==> src/rtl/reg_access_master.sv <==
// reg_access_master: decodes byte-stream write/read frames into register-file
// strobes and returns read words as two bytes (low, high) over valid/ready.
module reg_access_master #(
    parameter int unsigned ADDR_WIDTH = 3,
    parameter int unsigned DATA_WIDTH = 16,
    parameter int unsigned RD_TIMEOUT = 4
) (
    input  logic                  clk,
    input  logic                  RST,
    input  logic [7:0]            rx_data,
    input  logic                  rx_valid,
    output logic                  WrEn,
    output logic                  RdEn,
    output logic [ADDR_WIDTH-1:0] Address,
    output logic [DATA_WIDTH-1:0] WrData,
    input  logic [DATA_WIDTH-1:0] RdData,
    input  logic                  RdData_Valid,
    output logic [7:0]            tx_data,
    output logic                  tx_valid,
    input  logic                  tx_ready,
    output logic                  busy
);

    localparam int unsigned CNT_W = $clog2(RD_TIMEOUT + 1);
    localparam logic [7:0]            CMD_WR       = 8'hAA;
    localparam logic [7:0]            CMD_RD       = 8'hBB;
    localparam logic [DATA_WIDTH-1:0] TIMEOUT_WORD = DATA_WIDTH'(16'hEEEE);
    localparam logic [CNT_W-1:0]      CNT_LAST     = CNT_W'(RD_TIMEOUT - 1);

    typedef enum logic [3:0] {
        IDLE, W_ADDR, W_LO, W_HI, W_EXEC, R_ADDR, R_EXEC, R_WAIT, TX_LO, TX_HI
    } state_t;

    state_t                state_q,    state_d;
    logic                  wr_en_q,    wr_en_d;
    logic                  rd_en_q,    rd_en_d;
    logic [ADDR_WIDTH-1:0] addr_q,     addr_d;
    logic [DATA_WIDTH-1:0] wdata_q,    wdata_d;
    logic [7:0]            tx_data_q,  tx_data_d;
    logic                  tx_valid_q, tx_valid_d;
    logic [CNT_W-1:0]      cnt_q,      cnt_d;
    logic [ADDR_WIDTH-1:0] frm_addr_q, frm_addr_d;
    logic [7:0]            frm_lo_q,   frm_lo_d;
    logic [DATA_WIDTH-1:0] rd_word_q,  rd_word_d;

    // Next-state and next-output logic; strobes default low, everything else holds.
    always_comb begin
        state_d    = state_q;
        wr_en_d    = 1'b0;
        rd_en_d    = 1'b0;
        addr_d     = addr_q;
        wdata_d    = wdata_q;
        tx_data_d  = tx_data_q;
        tx_valid_d = tx_valid_q;
        cnt_d      = cnt_q;
        frm_addr_d = frm_addr_q;
        frm_lo_d   = frm_lo_q;
        rd_word_d  = rd_word_q;

        case (state_q)
            IDLE: begin
                if (rx_valid) begin
                    if (rx_data == CMD_WR) begin
                        state_d = W_ADDR;
                    end else if (rx_data == CMD_RD) begin
                        state_d = R_ADDR;
                    end
                end
            end
            W_ADDR: begin
                if (rx_valid) begin
                    frm_addr_d = rx_data[ADDR_WIDTH-1:0];
                    state_d    = W_LO;
                end
            end
            W_LO: begin
                if (rx_valid) begin
                    frm_lo_d = rx_data;
                    state_d  = W_HI;
                end
            end
            W_HI: begin
                // Address/WrData change only when the strobe fires, so they
                // hold across aborted frames.
                if (rx_valid) begin
                    addr_d  = frm_addr_q;
                    wdata_d = {rx_data, frm_lo_q};
                    wr_en_d = 1'b1;
                    state_d = W_EXEC;
                end
            end
            W_EXEC: begin
                state_d = IDLE;
            end
            R_ADDR: begin
                if (rx_valid) begin
                    addr_d  = rx_data[ADDR_WIDTH-1:0];
                    rd_en_d = 1'b1;
                    state_d = R_EXEC;
                end
            end
            R_EXEC: begin
                cnt_d   = '0;
                state_d = R_WAIT;
            end
            R_WAIT: begin
                // Valid data wins over a timeout expiring in the same cycle.
                if (RdData_Valid) begin
                    rd_word_d  = RdData;
                    tx_data_d  = RdData[7:0];
                    tx_valid_d = 1'b1;
                    state_d    = TX_LO;
                end else if (cnt_q == CNT_LAST) begin
                    rd_word_d  = TIMEOUT_WORD;
                    tx_data_d  = TIMEOUT_WORD[7:0];
                    tx_valid_d = 1'b1;
                    state_d    = TX_LO;
                end else begin
                    cnt_d = cnt_q + CNT_W'(1);
                end
            end
            TX_LO: begin
                if (tx_valid_q && tx_ready) begin
                    tx_data_d = rd_word_q[DATA_WIDTH-1:8];
                    state_d   = TX_HI;
                end
            end
            TX_HI: begin
                if (tx_valid_q && tx_ready) begin
                    tx_valid_d = 1'b0;
                    state_d    = IDLE;
                end
            end
            default: begin
                state_d = IDLE;
            end
        endcase
    end

    // State and output registers with synchronous reset.
    always_ff @(posedge clk) begin
        if (RST) begin
            state_q    <= IDLE;
            wr_en_q    <= 1'b0;
            rd_en_q    <= 1'b0;
            addr_q     <= '0;
            wdata_q    <= '0;
            tx_data_q  <= '0;
            tx_valid_q <= 1'b0;
            cnt_q      <= '0;
            frm_addr_q <= '0;
            frm_lo_q   <= '0;
            rd_word_q  <= '0;
        end else begin
            state_q    <= state_d;
            wr_en_q    <= wr_en_d;
            rd_en_q    <= rd_en_d;
            addr_q     <= addr_d;
            wdata_q    <= wdata_d;
            tx_data_q  <= tx_data_d;
            tx_valid_q <= tx_valid_d;
            cnt_q      <= cnt_d;
            frm_addr_q <= frm_addr_d;
            frm_lo_q   <= frm_lo_d;
            rd_word_q  <= rd_word_d;
        end
    end

    assign WrEn     = wr_en_q;
    assign RdEn     = rd_en_q;
    assign Address  = addr_q;
    assign WrData   = wdata_q;
    assign tx_data  = tx_data_q;
    assign tx_valid = tx_valid_q;
    assign busy     = (state_q != IDLE);

endmodule

==> config.mk <==
export PLATFORM = asap7
export DESIGN_NAME = reg_access_master
export DESIGN_NICKNAME = d
export VERILOG_FILES = /design/src/rtl/reg_access_master.sv
export SDC_FILE = /design/constraint.sdc
export NUM_CORES = 1
export LEC_CHECK = 0
export ABC_AREA = 0
export ABC_CLOCK_PERIOD_IN_PS = 360
export BUFFER_PORTS_ARGS = -buffer_cell BUFx4_ASAP7_75t_R
export CAP_MARGIN = 25
export CORE_MARGIN = 1.2
export CORE_UTILIZATION = 56
export CORNER = TC
export DETAILED_ROUTE_END_ITERATION = 10
export HOLD_SLACK_MARGIN = 10.0
export PLACE_DENSITY = 0.82
export SYNTH_ARGS = -nofsm -noshare
export SYNTH_HDL_FRONTEND = slang
export SYNTH_SLANG_ARGS = --single-unit
==> constraint.sdc <==
# times in ps, capacitances in fF
create_clock -name clk -period 360 [get_ports clk]
set_input_delay 18 -clock clk [delete_from_list [all_inputs] [get_ports clk]]
set_output_delay 18 -clock clk [all_outputs]
set_load 5 [all_outputs]
==> impl_metrics.toml <==
[power_and_ir_drop]
p_clk_share_pct = 29.4
power_leakage_uw = 0.0512
combPwrFrac_pct = 19.5
p_sw_share_pct = 28.7
ir_drop_mv = 3.72
power_density_nw_per_um2 = 7650
intPower_uw = 270
seq_power_share_pct = 51.0
p_switching_uw = 109

[drt]
top_layer_used = "M5"
ant_nets = 0
drc_errors = 0
wl_per_cell_um = 1.66
wl_m4_um = 77
vias_per_cell = 6.58
vias = 3002
routed_wl_um = 759
m3_length_um = 351
wl_m2_um = 295
first_pass_iters = 4
first_iter_violations = 80

[global_routing]
grt_pass1_vias = 2667
grt_max_degree = 30
track_usage_pct = 8.26
grt_pass1_wl_um = 1250
grt-ovfl-total = 0

[synth]
synth_fa_ha_area_share_pct = 0
synth_ff_type = "DFFHQNx1"
yosys.area_share.simple_pct = 24.6
synth_comb_area_leader = "simple AND/OR/NAND/NOR gates"
synthTopCellsByArea = "DFFHQNx1, OA211x2, NAND2x1"
ys_seq_area_share_pct = 41.6
synthXorXnorAreaFrac_pct = 0.409
yosys.area.top_type = "DFFHQNx1"
synth_top_cell_area_share_pct = 41.6
syn-num-nets = 337
async_flop_share_pct = 0
syn_area_um2 = 39.2
ys_ff_latch = 56
netlist_instances = 308
yosys_warnings = 1
syn_area_per_cell_um2 = 0.127
synth_compound_area_share_pct = 22.6
yosysUniqueCellTypes = 29

[critical_path]
cp_data_arrival_time_ps = 385
required_ps = 412
path_max_fanout = 15
worst_setup_path_end_kind = "register"
setup.worst_path.start_class = "register"
critical_path_class = "reg2reg"

[placed_design]
dpl.hpwl_um = 547
port_buffers = 59
placed_area_um2 = 45.4
post-place-ws_ps = 41.6
place_congestion = 0.559

[finish]
layout_commonest_cell = "BUFx4"
antenna_cells = 0
final_cell_mix = "BUFx4, DFFHQNx1, INVx1, OA211x2, BUFx2"
final_area_um2 = 49.5
final_core_util_pct = 73.5
fillCellCount = 341
area_growth_pct = 26.3
drive_gt1_share_pct = 49.5
fin_nets = 424

[sta]
fin_setup_tns_ps = 0
maxSlewViolCount = 0
fmax_mhz = 3000
fin_skew_ps = 7.50
fin_crit_sh_pct = 92.6
setup_viol = 0
slew_headroom_pct = 58.0
rsz0062_at_grt = "no"
final-hold-violation-count = 0
setup_slack_ps = 26.5
tightest_slew_ps = 134
fin_crit_ps = 334

[clocking]
clk_latency_ps = 62
path_clk_slew_ps = 56
clockRootBuffer = "BUFx2"
cts_tree = "built"
numClockSinks = 56
cts_buffers = 5
htree_levels = 2
cts_resized = 0
cts_buffer_depth = 2

[floorplanning]
io_pins = 60
die_h_um = 10.8
row_count = 30
core_um2 = 67.4
die_x_um = 10.8
initial_utilization_pct = 58.2
die_area_um2 = 116

[outcome]
status = "finished clean"

[hold_path]
min-delay-path-class = "in2reg"

[job]
max_cap_violations = 0
what timing repair did:
action,4_1_cts,5_1_grt
hold endpoints to repair,28,1
hold buffers,38,1
setup buffers,0,0
endpoints found under the setup margin,0,0
cell type report:
type / instances / area, um2 / area share (%)
multi-input cells: 178 / 18.7 / 37.7
flip-flops and latches: 56 / 16.3 / 33.0
repair buffers: 103 / 9.30 / 18.8
inverters: 51 / 2.25 / 4.53
well taps: 60 / 1.75 / 3.53
clock buffers: 6 / 0.802 / 1.62
clock inverters: 2 / 0.452 / 0.912
path summary, 6_finish.rpt:
path | startpoint | slack [ps] | to | cells past startpoint
worst min-delay path | RdData_Valid | 14 | rd_word_q[9]$_SDFFE_PP0P_ | 3
worst max-delay path | state_q[2]$_SDFFE_PP0P_ | 26 | state_q[0]$_SDFFE_PP0P_ | 6
worst max register to register | state_q[2]$_SDFFE_PP0P_ | 26 | state_q[0]$_SDFFE_PP0P_ | 6
worst min register to register | cnt_q[0]$_SDFFE_PP0P_ | 65 | cnt_q[0]$_SDFFE_PP0P_ | 1
cell families after synthesis:
group | Yosys count
compound gates | 75
simple gates | 102
flops | 56
xor+xnor | 1
buf+inv | 74
through the flow:
stage	std cells	power [uW]	hold slack (ps)
2_1_floorplan	308	260	37.4
3_3_place_gp	409	268	43.6
3_5_place_dp	409	268	44.2
4_1_cts	455	379	10.5
5_1_grt	456	388	12.6
6_report	456	379	14.5
sequential cells by signal, summed over array words and instances (netlist names):
| signal | flops |
|---|---|
| Address | 3 |
| RdEn | 1 |
| WrData | 16 |
| WrEn | 1 |
| cnt_q | 3 |
| frm_addr_q | 3 |
| frm_lo_q | 8 |
| rd_word_q | 8 |
| state_q | 4 |
| tx_data | 8 |
| tx_valid | 1 |
routing by layer:
layer,vias up,track usage (%)
M6,0,0
M4,43,2.64
M7,-,0
M3,195,15.1
M5,0,2.63
M2,1545,20.0
M1,1219,-
power groups by stage:
stage,Clock (uW),Combinational (uW),Sequential [uW]
after detailed placement,0,66.3,202
after floorplan,0,60.2,199
after global placement,0,66.0,202
after CTS,113,73.3,193
final,112,74.1,193
after global routing,117,77.3,194
worst max-delay path, cell delays in order, from the launching register on:
cell and delay, ps:
DFFHQNx1 95, AND2x4 43, OA211x2 40, AO221x2 63, OR4x1 48, AOI21x1 12
BUFx2 20
cells in the mapped netlist, types with 3 or more instances:
master and instances:
DFFHQNx1 56, INVx1 50, OR5x1 4, AOI21x1 9, OA21x2 8, OR2x2 9
OR4x1 11, AND4x1 8, AND3x1 6, OAI21x1 3, NAND2x1 36, BUFx2 17
BUFx6f 4, NOR2x1 7, AND2x2 14, OA211x2 47
Power figures use the tool's default switching activity.
